File: src/rtl/glitch_free_clk_div_switch.sv
// rtl/glitch_free_clk_div_switch.sv - divided clock generator with glitch-free run-time ratio switching
// Optional feature macro GFCD_STOP_EN: div_val=0 parks clkout low at a period boundary.
module glitch_free_clk_div_switch #(
  parameter int DIV_W       = 8,
  parameter int DEFAULT_DIV = 2
) (
  input  logic             clk,
  input  logic             rst_n,
  input  logic             div_req,
  input  logic [DIV_W-1:0] div_val,
  output logic             div_ack,
  output logic             busy,
  output logic [DIV_W-1:0] cur_div,
  output logic             clkout,
  output logic             clk_en
);

  localparam logic [DIV_W-1:0] RST_DIV = (DEFAULT_DIV < 2) ? DIV_W'(2) : DIV_W'(DEFAULT_DIV);

  typedef enum logic [1:0] {
    ST_IDLE,
`ifdef GFCD_STOP_EN
    ST_STOPPED,
`endif
    ST_PEND
  } state_t;

  state_t           state_q, state_d;
  logic [DIV_W-1:0] cnt_q, cnt_d;
  logic [DIV_W-1:0] cur_div_q, cur_div_d;
  logic [DIV_W-1:0] pend_div_q, pend_div_d;
  logic             clkout_q, clkout_d;
  logic             clk_en_q, clk_en_d;
  logic             div_ack_q, div_ack_d;
  logic             stopped;
  logic             boundary;
  logic [DIV_W-1:0] cnt_nxt;
  logic [DIV_W-1:0] half;

  function automatic logic [DIV_W-1:0] clamp_div(input logic [DIV_W-1:0] v);
`ifdef GFCD_STOP_EN
    if (v == '0) return '0;
`endif
    return (v < DIV_W'(2)) ? DIV_W'(2) : v;
  endfunction

`ifdef GFCD_STOP_EN
  assign stopped = (cur_div_q == '0);
`else
  assign stopped = 1'b0;
`endif

  // While stopped every edge counts as a boundary so a pending ratio applies at once.
  assign boundary = stopped | (cnt_q == cur_div_q - DIV_W'(1));
  assign cnt_nxt  = cnt_q + DIV_W'(1);
  assign half     = cur_div_q >> 1;

  always_comb begin
    state_d    = state_q;
    cnt_d      = cnt_q;
    cur_div_d  = cur_div_q;
    pend_div_d = pend_div_q;
    clkout_d   = 1'b0;
    clk_en_d   = 1'b0;
    div_ack_d  = 1'b0;

    if (state_q == ST_PEND && boundary) begin
      div_ack_d = 1'b1;
      cur_div_d = pend_div_q;
      cnt_d     = '0;
`ifdef GFCD_STOP_EN
      if (pend_div_q == '0) begin
        state_d = ST_STOPPED;
      end else
`endif
      begin
        state_d  = ST_IDLE;
        clkout_d = 1'b1;
        clk_en_d = 1'b1;
      end
    end else if (!stopped) begin
      if (boundary) begin
        cnt_d    = '0;
        clkout_d = 1'b1;
        clk_en_d = 1'b1;
      end else begin
        cnt_d    = cnt_nxt;
        clkout_d = (cnt_nxt < half);
      end
    end

    // Requests are evaluated after the boundary decision, so one sampled at a boundary waits a period.
    if (state_q != ST_PEND && div_req) begin
      state_d    = ST_PEND;
      pend_div_d = clamp_div(div_val);
    end
  end

  always_ff @(posedge clk) begin
    if (!rst_n) begin
      state_q    <= ST_IDLE;
      cnt_q      <= RST_DIV - DIV_W'(1);
      cur_div_q  <= RST_DIV;
      pend_div_q <= '0;
      clkout_q   <= 1'b0;
      clk_en_q   <= 1'b0;
      div_ack_q  <= 1'b0;
    end else begin
      state_q    <= state_d;
      cnt_q      <= cnt_d;
      cur_div_q  <= cur_div_d;
      pend_div_q <= pend_div_d;
      clkout_q   <= clkout_d;
      clk_en_q   <= clk_en_d;
      div_ack_q  <= div_ack_d;
    end
  end

  assign div_ack = div_ack_q;
  assign busy    = (state_q == ST_PEND);
  assign cur_div = cur_div_q;
  assign clkout  = clkout_q;
  assign clk_en  = clk_en_q;

endmodule

File: config.mk
export PLATFORM = asap7
export DESIGN_NAME = glitch_free_clk_div_switch
export DESIGN_NICKNAME = d
export VERILOG_FILES = /design/src/rtl/glitch_free_clk_div_switch.sv
export SDC_FILE = /design/constraint.sdc
export NUM_CORES = 1
export LEC_CHECK = 0
export ABC_AREA = 1
export BUFFER_PORTS_ARGS = -buffer_cell BUFx2_ASAP7_75t_R
export CAP_MARGIN = 20
export CORE_MARGIN = 1
export CORE_UTILIZATION = 45
export CORNER = TC
export DETAILED_ROUTE_END_ITERATION = 8
export PLACE_DENSITY_LB_ADDON = 0.3
export SLEW_MARGIN = 20
export SYNTH_ARGS = -nofsm -noshare
export SYNTH_HDL_FRONTEND = slang
export SYNTH_SLANG_ARGS = --single-unit
File: constraint.sdc
# times in ps, capacitances in fF
create_clock -name clk -period 380 [get_ports clk]
set_input_delay 0 -clock clk [delete_from_list [all_inputs] [get_ports clk]]
set_output_delay 0 -clock clk [all_outputs]
set_load 5 [all_outputs]
# == After elaboration in Yosys (flattened, before gate mapping) ==
# Index checks and enable logic that the tools add are counted.
# word_totals
regBits,28
input_bits,11
output_inout_bits,12
word_cells,29
# classes
addsub,2
magnitude_cmp,2
eq_ne,1
muxes,10
bitwise,2
n_reduce_logical,4
# op_table
cell,n
$mux W8,2
$add A8 B1 Y8 const B,1
$eq A8 B8 Y1,1
$lt A8 B2 Y1 const B,1
$lt A8 B7 Y1,1
$mux W1,8
$sub A8 B1 Y8 const B,1
$logic_and A1 B1 Y1,2
$not A1 Y1,2
$reduce_bool A2 Y1,1
$reduce_or A2 Y1,1

# == Longest topological paths before layout ==
# Gate-level depths: netlist of the first run.
# logic_depth
word_depth,5
depth_mapped,11
ltp_nobuf,10

# == Least setup slack after synthesis of the first run ==
# OpenSTA, ideal clock, no wires.
# synth_timing
path_kind,register to register
start,register cur_div_q[0] (netlist: cur_div[0])
end,register cnt_q[7]
setup_time_ps,21.5
arrival_time_ps,290.9
required_time_ps,358.5
slack_ps,67.6
path_stages_with_launch,10
n_path_buf,0
period_less_slack_ps,312.4
cell_sequence,DFFHQNx1 > NAND2x2 > NOR2x2 > NAND3x2 > AOI21x1 > INVx1 > AOI21x1 > NAND3x2 > NAND2x2 > NOR3x1
# synth_via
elab_chain_cells,4
elab_cells_between_ends,5
classes_between,add/sub: 1; eq/ne: 1; mux: 1; reduce/logical: 2
# synth_lines
item,line_no,text
start: declaration,30,"logic [DIV_W-1:0] cur_div_q, cur_div_d;"
start signal: assignment,111,cur_div_q <= cur_div_d;
$sub A8 B1 Y8 *,54,assign boundary = stopped | (cnt_q == cur_div_q - DIV_W'(1));
$eq A8 B8 Y1 *,54,
$logic_and A1 B1 Y1,67,if (state_q == ST_PEND && boundary) begin
$reduce_or A2 Y1 (no line),-,
end signal: assignment,102,cnt_q <= RST_DIV - DIV_W'(1);
end signal: assignment,110,cnt_q <= cnt_d;
end: declaration,29,"logic [DIV_W-1:0] cnt_q, cnt_d;"
# Every way passes the cells marked *; elsewhere a longest branch is shown, timed or not.
# A chain may end at the register's enable or synchronous reset.

# == Worst setup path after layout of the first run ==
# layout_timing
start,register cur_div_q[1] (netlist: cur_div[1])
end,register cnt_q[7]
# Same word-level chain as after synthesis.

==> results of run 1 <==
## state kept, by name (all words and copies together) (netlist names)
register    flops
clk_en          1
div_ack         1
state_q         1
cur_div         8
pend_div_q      8
clkout          1
cnt_q           8
## cells in the final DEF, fill, tap and decap left out, drive strengths merged
master	instances
AND2	9
OR3	3
NOR3	6
OR4	1
XOR2	7
AOI211	1
NAND2	18
AO22	1
NAND3	14
BUF	48
INV	40
AO21	2
OA211	1
DFFHQN	28
OAI21	18
NOR2	26
XNOR2	3
OA21	17
AOI21	14
MAJ	1
## power groups by stage
| stage | Clock [W] | Combinational [W] | Sequential, W |
|---|---|---|---|
| after CTS | 0.0000327 | 0.000293 | 0.000130 |
| after global routing | 0.0000345 | 0.000306 | 0.000132 |
| after detailed placement | 0 | 0.000288 | 0.000135 |
| after floorplan | 0 | 0.000267 | 0.000127 |
| final | 0.0000324 | 0.000290 | 0.000130 |
| after global placement | 0 | 0.000287 | 0.000135 |
## final timing paths
path	startpoint	endpoint	slack (ps)	depth (start not counted)
setup / recovery	cur_div[1]	cnt_q[7]	33	9
hold / removal	div_req	pend_div_q[1]	4	3
hold reg to reg	pend_div_q[1]	cur_div[1]	68	3
setup reg to reg	cur_div[1]	cnt_q[7]	33	9
## kinds of logic after synthesis
group	count (synthesis)
flops	28
buf+inv	45
simple gates	77
fa+ha+maj	1
compound gates	54
xor+xnor	10
## critical path: cells and delay by family (launching register included)
| family | cells | cell delay (ps) |
|---|---|---|
| buffers and inverters | 1 | 16 |
| AND/OR/NAND/NOR | 6 | 182 |
| flip-flops | 1 | 87 |
| AO/OA/AOI/OAI | 2 | 42 |
## what timing repair did
item	CTS	global route
setup buffers	0	0
hold buffers	22	0
setup endpoints to repair	0	0
gates resized for setup	0	0
hold endpoints to repair	10	0
## synthesized netlist by cell type, drive strengths merged (2+ instances only)
cell,instances
XOR2,7
OA21,17
BUF,5
DFFHQN,28
OR3,3
NOR3,6
NAND2,18
AO21,2
NOR2,26
OAI21,18
XNOR2,3
AOI21,14
INV,40
NAND3,14
AND2,9
## layer usage
| layer | GRT usage | wire length [um] | vias up |
|---|---|---|---|
| M2 | 0.128 | 170 | 925 |
| M3 | 0.122 | 207 | 52 |
| M7 | 0 | 0 | - |
| M5 | 0.0183 | 12 | 0 |
| M4 | 0.0126 | 22 | 17 |
| M6 | 0 | 0 | 0 |
| M1 | - | - | 766 |
## stage by stage
step,worst slack [ps],instances
floorplan,67.6,215
global placement,42.5,289
detailed placement,37.7,289
CTS,32.2,314
global route,13.1,314
finish,33.5,314
## area by class of cell
class,count,area share
well taps,56,0.0511
flip-flops and latches,28,0.255
inverters,40,0.0570
clock buffers,3,0.00684
repair buffers,45,0.103
multi-input cells,142,0.526
==> summary.md, run 1 <==
| Metric | Value |
|---|---|
| Routed via count | 1,760 |
| Cell type contributing the most total cell area after synthesis | DFFHQNx1 |
| Switching Fraction | 0.504 |
| Dominant register cell in the synthesized netlist | DFFHQNx1 |
| Clock tree sinks | 28 |
| Sequence of cells on the critical path | NAND2x2, NOR2x2, NAND3x2, AOI21x1, INVx1, AOI21x1, NAND3x2, NAND2x2, NOR3x1 |
| Data arrival at the endpoint of the critical path | 382 ps |
| Detailed-router iteration count before antenna repair | 4 |
| Critical Path Max Stage Delay | between 80 and 90 ps |
| Worst setup skew after layout | ~4.7 ps |
| Worst-case hold slack | ~3.9 ps |
| Fill cell count | 315 |
| Syn Area/Cell | 0.127 sq um |
| Total of warnings raised by yosys | 1 |
| Count of buffers from port buffering | 22 |
| Placement-stage cell area | approximately 30 sq um |
| Initial Util | 0.467 |
| Power per cell area | between 10,000 and 15,000 nW/um^2 |
| WL per Instance | 1.31 um |
| Total power draw | between 0.0004 and 0.0005 W |
| Clock power frac | 0.072 |
| Pins over their slew limit | 0 |
| Period utilisation layout | 0.912 |
| Static leakage power | ~28 nW |
| Number of distinct library cell variants in the gate-level netlist after synthesis | 26 |
| Antenna-violating nets left | 0 |
| Final hold violation count | 0 |
| Number of nets in the synthesized netlist | 226 |
| Placeable Area | approximately 58 sq um |
| Number of nets in the final layout | roughly 270 |
| Cells after Synth | 215 |
| Final global-route overflow total | 0 |
| Net switching power | 0.000228 W |
| Clock tree from TritonCTS | done |
| Root Buffer | BUFx2 |
| Post-synth top area share | 0.300 |
| Seq cells post-synth | 28 |
| DRC errors left | 0 |
| Horizontal die dimension | about 10 um |
| Ports | 23 |
| Largest fanout on the critical path | 10 |
| Number of setup violations in the final report | 0 |
| Area of the multi-input gates | around 17 sq um |
| FMAX | ~2.9 GHz |
| Flip-flop and latch area | 8.16 sq um |
| Clock transition time at the flip-flop clock pins of the worst setup and hold paths | ~44 ps |
| RSZ-0062 raised after global routing | no |
| DRT iter0 DRCs | 27 |
| Deepest level of the CTS H-tree | 1 |
| Maximum number of pins on one net before global-route repair | 15 |
| Worst VDD drop | about 0.0033 V |
| Clock latency reported for the late side of the worst-skew pair | about 50 ps |
| Setup tns final | 0 ps |
| Overall fraction of global-route tracks in use | 0.0582 |
| Via count of the first global-routing pass | about 1,800 |
| Fraction of final layout cells sized beyond drive strength 1 | 0.388 |
| Detailed-placement wirelength estimate | roughly 340 um |
| Compound-cell area share of the yosys netlist | 0.223 |
| Min-delay worst type | in -> reg |
| Combinational share of power | 0.641 |
| Final wirelength | 412 um |
| Synth area leaders | DFFHQNx1 (30%), NOR2x1 (8.0%), OAI21x1 (7.7%), NAND3x1 (7.1%), OA21x2 (6.4%) |
| Startpoint kind of the worst setup timing path | register |
| Post-synthesis adder-cell area fraction | 0.00482 |
| Slowest library cell on the worst path | DFFHQNx1 |
| Xor-xnor portion of the synthesized cell area | 0.0589 |
| Sequential element share of the synthesized area | 0.300 |
| Slew at the pin closest to its max-slew limit | between 100 and 150 ps |
| Via-to-Cell Ratio | about 5.6 |
| Outcome | finished, final reports clean |
| Combinational family with the most area after synthesis | simple AND/OR/NAND/NOR gates |
| Total of max-cap violations | 0 |
| Type of the worst setup path | reg -> reg |
| Final design area excluding fillers | roughly 32 sq um |
| Worst-case headroom to the max-slew limit | 0.666 |
| Weighted congestion at the end of routability-driven global placement | around 0.52 |
| Synthesized cell area | 27.3 sq um |
| Cell Int Power | about 0.00022 W |
| Number of antenna cells inserted | 0 |
| Async S/R FF share, synth | 0 |
| Fraction of power consumed by sequential logic | 0.288 |
| Wire length of the first global-routing pass | around 760 um |
| Required time at the worst-slack endpoint | roughly 420 ps |
| Height of the die | 9.78 um |
| Std cell rows | 28 |
| Area grow syn2layout | 17.3% |
| Minimum clock period | between 300 and 400 ps |
| Type of destination of the critical path | register |
| Final core area utilization | 0.547 |
| Synthesized-area fraction occupied by and/or/nand/nor cells | 0.331 |
| CTS Buf Count | 3 |
| Die Area | between 90 and 100 sq um |
| Maximum count of clock buffers along a single path | 2 |
(Power assumes the default switching activity.)
==> inputs of run 2 (changes only) <==
--- a/config.mk
+++ b/config.mk
@@ -12,8 +12,10 @@
 export CORE_UTILIZATION = 45
 export CORNER = TC
 export DETAILED_ROUTE_END_ITERATION = 8
+export GPL_TIMING_DRIVEN = 0
 export PLACE_DENSITY_LB_ADDON = 0.3
 export SLEW_MARGIN = 20
 export SYNTH_ARGS = -nofsm -noshare
 export SYNTH_HDL_FRONTEND = slang
 export SYNTH_SLANG_ARGS = --single-unit
+export TNS_END_PERCENT = 30
==> run 2 against run 1 <==
Sequential power decreased by 5%. Global-route usage fell by 0.18 points. Register-to-register slack better by 11 ps. Sequential share of layout area decreased by 0.33 points. Clock skew up 1.1 ps. Clock-buffer cell count unchanged. Maximum frequency up 3.2%. Wire length rose by 0.73%. Die area is the same. Cell count is 1.6% higher. First-iteration DRC count grew 22%. Critical endpoint unchanged. Largest cell class unchanged. Highest routed layer unchanged.
==> summary.md, run 2 (synthesis gave the netlist of run 1 again) <==
| Metric | Value |
|---|---|
| Outcome | finished, final reports clean (unchanged) |
| Clock transition time at the flip-flop clock pins of the worst setup and hold paths | 46 ps (was 44 ps) |
| Weighted congestion at the end of routability-driven global placement | 0.509 (was 0.524) |
| Worst setup skew after layout | 5.74 ps (was 4.68 ps) |
| Fraction of final layout cells sized beyond drive strength 1 | 0.399 (was 0.388) |
| Hold-critical path depth | 4 (was 3) |
| Commonest non-fill, non-tap cell in the layout | BUFx2 (unchanged) |
| Initial Util | 0.467 (unchanged) |
| Min setup slack post-route | 44.3 ps (was 33.5 ps) |
| Critical Path Max Stage Delay | 79 ps (was 87 ps) |
| Placement-stage cell area | 30.5 sq um (was 30.1 sq um) |
| Setup tns final | 0 ps (unchanged) |
| Wire length of the first global-routing pass | 714 um (was 755 um) |
| Net switching power | 0.000230 W (was 0.000228 W) |
| Combinational share of power | 0.659 (was 0.641) |
| Number of cells on the critical path | 9 (unchanged) |
| DRT iter0 DRCs | 33 (was 27) |
| Clock tree sinks | 28 (unchanged) |
| FMAX | 2.98 GHz (was 2.89 GHz) |
| Placeable Area | 58.4 sq um (unchanged) |
| M2 WL | 172 um (was 170 um) |
| Post-route non-filler standard cell count | 319 (was 314) |
| Area grow syn2layout | 18.8% (was 17.3%) |
| Detailed-router iteration count before antenna repair | 2 (was 4) |
| Most frequent cells in the layout | BUFx2 (52), INVx1 (35), DFFHQNx1 (28), NOR2x1 (25), OAI21x1 (18) (was BUFx2 (47), INVx1 (35), DFFHQNx1 (28), NOR2x1 (25), OAI21x1 (18)) |
| Cell Int Power | 0.000229 W (was 0.000225 W) |
| Depth of the worst register-to-register path | 9 (unchanged) |
| Largest fanout on the critical path | 10 (unchanged) |
| WL per Instance | 1.30 um (was 1.31 um) |
| Dpl cells | 293 (was 289) |
| Static leakage power | 28.3 nW (was 27.6 nW) |
| Worst VDD drop | 0.00442 V (was 0.00331 V) |
| M3 wire len | 214 um (was 207 um) |
| Final hold violation count | 0 (unchanged) |
| Antenna-violating nets left | 0 (unchanged) |
| Count of buffers from port buffering | 22 (unchanged) |
| Fraction of power consumed by sequential logic | 0.269 (was 0.288) |
| Std cell rows | 28 (unchanged) |
| Via-to-Cell Ratio | 5.57 (was 5.61) |
| Type of destination of the critical path | register (unchanged) |
| Worst slack at placement | 47.1 ps (was 37.7 ps) |
| Worst path buffer plus inverter count | 1 (unchanged) |
| Slew at the pin closest to its max-slew limit | 108 ps (was 107 ps) |
| Required time at the worst-slack endpoint | 418 ps (was 416 ps) |
| Height of the die | 9.78 um (unchanged) |
| Final wirelength | 415 um (was 412 um) |
| Worst-case hold slack | 1.08 ps (was 3.91 ps) |
| Deepest level of the CTS H-tree | 1 (unchanged) |
| Worst-case headroom to the max-slew limit | 0.664 (was 0.666) |
| Clock latency reported for the late side of the worst-skew pair | 52 ps (was 50 ps) |
| Final design area excluding fillers | 32.4 sq um (was 32.0 sq um) |
| Die Area | 95.7 sq um (unchanged) |
| Total of max-cap violations | 0 (unchanged) |
| Clock power frac | 0.072 (about the same) |
| Via count of the first global-routing pass | 1,747 (was 1,789) |
| Slowest library cell on the worst path | DFFHQNx1 (unchanged) |
| Pins over their slew limit | 0 (unchanged) |
| Number of antenna cells inserted | 0 (unchanged) |
| CTS Buf Count | 3 (unchanged) |
| Minimum clock period | 336 ps (was 347 ps) |
| Clock tree from TritonCTS | done (unchanged) |
| Type of the worst setup path | reg -> reg (unchanged) |
| Maximum number of pins on one net before global-route repair | 15 (unchanged) |
| Number of setup violations in the final report | 0 (unchanged) |
| Family with the most delay on the worst path | simple AND/OR/NAND/NOR gates (unchanged) |
| Sequence of cells on the critical path | NAND2x2, NOR2x2, NAND3x2, AOI21x1, INVx1, AOI21x1, NAND3x2, NAND2x2, NOR3x1 (unchanged) |
| Ports | 23 (unchanged) |
| Detailed-placement wirelength estimate | 331 um (was 335 um) |
| DRC errors left | 0 (unchanged) |
| Routed via count | 1,777 (was 1,760) |
| Power per cell area | 14,200 nW/um^2 (about the same) |
| Worst reg-to-reg setup slack | 44 ps (was 33 ps) |
| M4 wire length | 14 um (was 22 um) |
| Period utilisation layout | 0.883 (was 0.912) |
| Startpoint kind of the worst setup timing path | register (unchanged) |
| Overall fraction of global-route tracks in use | 0.0563 (was 0.0582) |
| Final global-route overflow total | 0 (unchanged) |
| Number of nets in the final layout | 276 (was 271) |
| Switching Fraction | 0.502 (was 0.504) |
| Min-delay worst type | in -> reg (unchanged) |
| Horizontal die dimension | 9.78 um (unchanged) |
| RSZ-0062 raised after global routing | no (unchanged) |
| Maximum count of clock buffers along a single path | 2 (unchanged) |
| Data arrival at the endpoint of the critical path | 373 ps (was 382 ps) |
| Root Buffer | BUFx2 (unchanged) |
[run 2: cell types whose count changed in the layout (fill, tap and decap cells not counted)]
cell,before,now
BUFx2,47,52
BUFx3,1,0
BUFx6f,0,1
[run 2: worst paths after layout]
check | start | end
worst min-delay path | rst_n | cnt_q[5]
worst min register to register | pend_div_q[4] | cur_div[4]
worst max-delay path | cur_div[0] | cnt_q[7]
worst max register to register | cur_div[0] | cnt_q[7]
[run 2: repair_timing]
| action | in CTS | in global routing |
|---|---|---|
| resized for setup | 0 | 0 |
| hold buffers | 23 | 0 |
| setup buffers | 0 | 0 |
| endpoints found under the hold margin | 25 | 0 |
[run 2: stage by stage]
stage	total power [W]	util
after global routing	0.000478	0.555
after CTS	0.000464	0.555
after global placement	0.000427	0.522
final	0.000459	0.555
after detailed placement	0.000428	0.522
after floorplan	0.000395	-
[run 2: area by class of cell]
cell class / instances / area [sq um]
multi-input cells: 142 / 16.8
flip-flops and latches: 28 / 8.16
repair buffers: 45 / 3.28
inverters: 40 / 1.82
well taps: 56 / 1.63
plain buffers: 5 / 0.437
fillers: 322 / 26.0
clock buffers: 3 / 0.219
[run 2: power groups by stage]
stage	clock, W	sequential, W	combinational [W]
floorplan	0	0.000127	0.000267
global placement	0	0.000128	0.000299
global route	0.0000356	0.000124	0.000318
finish	0.0000332	0.000123	0.000303
CTS	0.0000342	0.000123	0.000306
detailed placement	0	0.000128	0.000300
[run 2: routing by layer]
| layer | GRT usage | share of wire | vias up |
|---|---|---|---|
| M6 | 0 | 0 | 0 |
| M2 | 0.116 | 0.41 | 944 |
| M5 | 0.0240 | 0.034 | 0 |
| M1 | - | - | 775 |
| M3 | 0.121 | 0.52 | 40 |
| M7 | 0 | 0 | - |
| M4 | 0.0117 | 0.034 | 18 |
[run 2: tightest hold or removal path, stage by stage]
cell     delay, ps
BUFx2           15
BUFx2           23
NAND2x2         22
NOR2x1          13
==> inputs of run 3 (changes only) <==
--- a/config.mk
+++ b/config.mk
@@ -9,7 +9,7 @@
 export BUFFER_PORTS_ARGS = -buffer_cell BUFx2_ASAP7_75t_R
 export CAP_MARGIN = 20
 export CORE_MARGIN = 1
-export CORE_UTILIZATION = 45
+export CORE_UTILIZATION = 58
 export CORNER = TC
 export DETAILED_ROUTE_END_ITERATION = 8
 export GPL_TIMING_DRIVEN = 0
==> constraint.sdc (replaced) <==
# times in ps, capacitances in fF
create_clock -name clk -period 320 [get_ports clk]
set_input_delay 16 -clock clk [delete_from_list [all_inputs] [get_ports clk]]
set_output_delay 16 -clock clk [all_outputs]
set_load 5 [all_outputs]
==> run 3 against run 2 <==
Maximum frequency grew 7.9%. Clock skew is 0.76 ps lower. Sequential power rose by 19%. Worst setup slack got worse by 35 ps. Largest cell class unchanged. Via count up 6.1%.
==> summary.md, run 3 (synthesis gave the netlist of run 1 again) <==
| Metric | Value |
|---|---|
| Combinational share of power | 0.698 (was 0.659) |
| Most frequent cells in the layout | BUFx2 (43), INVx1 (31), DFFHQNx1 (26), NOR2x1 (24), OAI21x1 (18) (was BUFx2 (52), INVx1 (35), DFFHQNx1 (28), NOR2x1 (25), OAI21x1 (18)) |
| Die Area | 78.4 sq um (was 95.7 sq um) |
| Required time at the worst-slack endpoint | 360 ps (was 418 ps) |
| Cell Int Power | 0.000312 W (was 0.000229 W) |
| Fill cell count | 239 (was 322) |
| Deepest level of the CTS H-tree | 1 (unchanged) |
| Detailed-placement wirelength estimate | 326 um (was 331 um) |
| Clock latency reported for the late side of the worst-skew pair | 51 ps (was 52 ps) |
| Fraction of final layout cells sized beyond drive strength 1 | 0.449 (was 0.399) |
| Overall fraction of global-route tracks in use | 0.0697 (was 0.0563) |
| Slowest library cell on the worst path | DFFHQNx1 (unchanged) |
| Count of buffers from port buffering | 22 (unchanged) |
| Clock transition time at the flip-flop clock pins of the worst setup and hold paths | 44 ps (was 46 ps) |
| Height of the die | 8.85 um (was 9.78 um) |
| Initial Util | 0.593 (was 0.467) |
| DRT iter0 DRCs | 11 (was 33) |
| Placeable Area | 45.9 sq um (was 58.4 sq um) |
| Maximum count of clock buffers along a single path | 2 (unchanged) |
| Final core area utilization | 0.733 (was 0.555) |
| Fraction of power consumed by sequential logic | 0.238 (was 0.269) |
| Worst VDD drop | 0.00375 V (was 0.00442 V) |
| Antenna-violating nets left | 0 (unchanged) |
| Root Buffer | BUFx2 (unchanged) |
| Horizontal die dimension | 8.85 um (was 9.78 um) |
| Via count of the first global-routing pass | 1,722 (was 1,747) |
| Area grow syn2layout | 23.5% (was 18.8%) |
| Clock tree from TritonCTS | done (unchanged) |
| Number of antenna cells inserted | 0 (unchanged) |
| Ports | 23 (unchanged) |
| Final wirelength | 452 um (was 415 um) |
| Final design area excluding fillers | 33.7 sq um (was 32.4 sq um) |
| Total of max-cap violations | 0 (unchanged) |
| Type of the worst setup path | reg -> reg (unchanged) |
| Commonest non-fill, non-tap cell in the layout | BUFx2 (unchanged) |
| WL per Instance | 1.40 um (was 1.30 um) |
| Global routing M2 resource utilization | 0.138 (was 0.116) |
| Startpoint kind of the worst setup timing path | register (unchanged) |
| Worst-case headroom to the max-slew limit | 0.662 (was 0.664) |
| Critical Path Max Stage Delay | 61 ps (was 79 ps) |
| Minimum clock period | 311 ps (was 336 ps) |
| DRC errors left | 0 (unchanged) |
| Routed via count | 1,886 (was 1,777) |
| Largest fanout on the critical path | 6 (was 10) |
| Type of destination of the critical path | register (unchanged) |
| Number of setup violations in the final report | 0 (unchanged) |
| FMAX | 3.22 GHz (was 2.98 GHz) |
| Static leakage power | 31.5 nW (was 28.3 nW) |
| Via-to-Cell Ratio | 5.86 (was 5.57) |
| Period utilisation layout | 0.972 (was 0.883) |
| Detailed-router iteration count before antenna repair | 4 (was 2) |
| Routing usage on M4 | 0.0160 (was 0.0117) |
| M3 Track Usage GR | 0.158 (was 0.121) |
| Pins over their slew limit | 0 (unchanged) |
| Sequence of cells on the critical path | BUFx6f, NAND2x2, NOR2x2, NAND3x2, BUFx6f, NAND2x2, NOR2x1, OAI21x1, NOR3x1, NAND3x1, AOI21x1 (was NAND2x2, NOR2x2, NAND3x2, AOI21x1, INVx1, AOI21x1, NAND3x2, NAND2x2, NOR3x1) |
| Slew at the pin closest to its max-slew limit | 108 ps (about the same) |
| Clock tree sinks | 28 (unchanged) |
| Placement-stage cell area | 30.3 sq um (was 30.5 sq um) |
| Data arrival at the endpoint of the critical path | 351 ps (was 373 ps) |
| Outcome | finished, final reports clean (unchanged) |
| Final hold violation count | 0 (unchanged) |
| Most Used Layer, Global Route | M3 (unchanged) |
| Weighted congestion at the end of routability-driven global placement | 0.511 (was 0.509) |
| Power per cell area | 18,200 nW/um^2 (was 14,200 nW/um^2) |
| Net switching power | 0.000301 W (was 0.000230 W) |
| Std cell rows | 25 (was 28) |
| CTS Buf Count | 3 (unchanged) |
| Switching Fraction | 0.491 (was 0.502) |
| Wire length of the first global-routing pass | 714 um (unchanged) |
| Worst setup skew after layout | 4.98 ps (was 5.74 ps) |
| Number of nets in the final layout | 285 (was 276) |
| Final global-route overflow total | 0 (unchanged) |
| Clock power frac | 0.064 (was 0.072) |
| RSZ-0062 raised after global routing | yes (was no) |
| Min-delay worst type | in -> reg (unchanged) |
| Maximum number of pins on one net before global-route repair | 15 (unchanged) |
[run 3: cell count changes in the layout (fill, tap and decap cells not counted), sizes merged]
cell  delta
BUF      +8
NOR3     +1
[run 3: worst max-delay path: cells and delay by family (launching register included)]
kind | cells | cell delay [ps]
AOI/OAI and AO/OA | 2 | 37
and+or+nand+nor | 7 | 150
buffers and inverters | 2 | 49
DFF | 1 | 61
[run 3: area by class of cell]
cell class / instances / area (sq um) / area share
Buffer: 5 / 0.437 / 0.0130
Clock buffer: 3 / 0.219 / 0.00650
Inverter: 40 / 1.88 / 0.0559
Multi-Input combinational cell: 143 / 17.2 / 0.512
Sequential cell: 28 / 8.19 / 0.244
Tap cell: 50 / 1.46 / 0.0433
Timing Repair Buffer: 53 / 4.23 / 0.126
[run 3: metal layers]
layer	vias to the layer above	wire [um]
M1	794	-
M2	1008	162
M3	70	244
M4	14	32
M5	0	13
M6	0	0
M7	-	0
[run 3: repair_timing]
item / CTS / global route
endpoints found under the hold margin: 7 / 1
setup endpoints to repair: 16 / 11
setup buffers: 4 / 13
pin swaps: 1 / 14
gates cloned: 0 / 1
hold buffers: 13 / 1
resized for setup: 1 / 8
[run 3: power by group through the flow]
stage / Sequential, W / Clock, W / Combinational [W]
6_report: 0.000146 / 0.0000392 / 0.000428
5_1_grt: 0.000146 / 0.0000412 / 0.000448
4_1_cts: 0.000146 / 0.0000388 / 0.000385
3_5_place_dp: 0.000152 / 0 / 0.000356
3_3_place_gp: 0.000152 / 0 / 0.000354
2_1_floorplan: 0.000151 / 0 / 0.000318
[run 3: worst paths after layout]
check                                    from            end  slack, ps  cells after the start
worst max register to register     cur_div[1]     cur_div[0]          9                     11
worst min-delay path               div_val[0]  pend_div_q[0]         12                      4
worst max-delay path               cur_div[1]     cur_div[0]          9                     11
worst min register to register  pend_div_q[1]     cur_div[1]         68                      3
[run 3: through the flow]
stage,hold slack (ps),setup WS [ps],power (W),instances,TNS (ps)
final,12.1,9.02,0.000612,322,0
after global routing,11.7,-3.47,0.000636,322,-12.7
after CTS,0.149,-2.02,0.000570,307,-3.74
after detailed placement,44.6,-16.3,0.000508,287,-126
after global placement,44.4,-10.2,0.000505,287,-73.4
after floorplan,26.8,7.56,0.000469,215,0
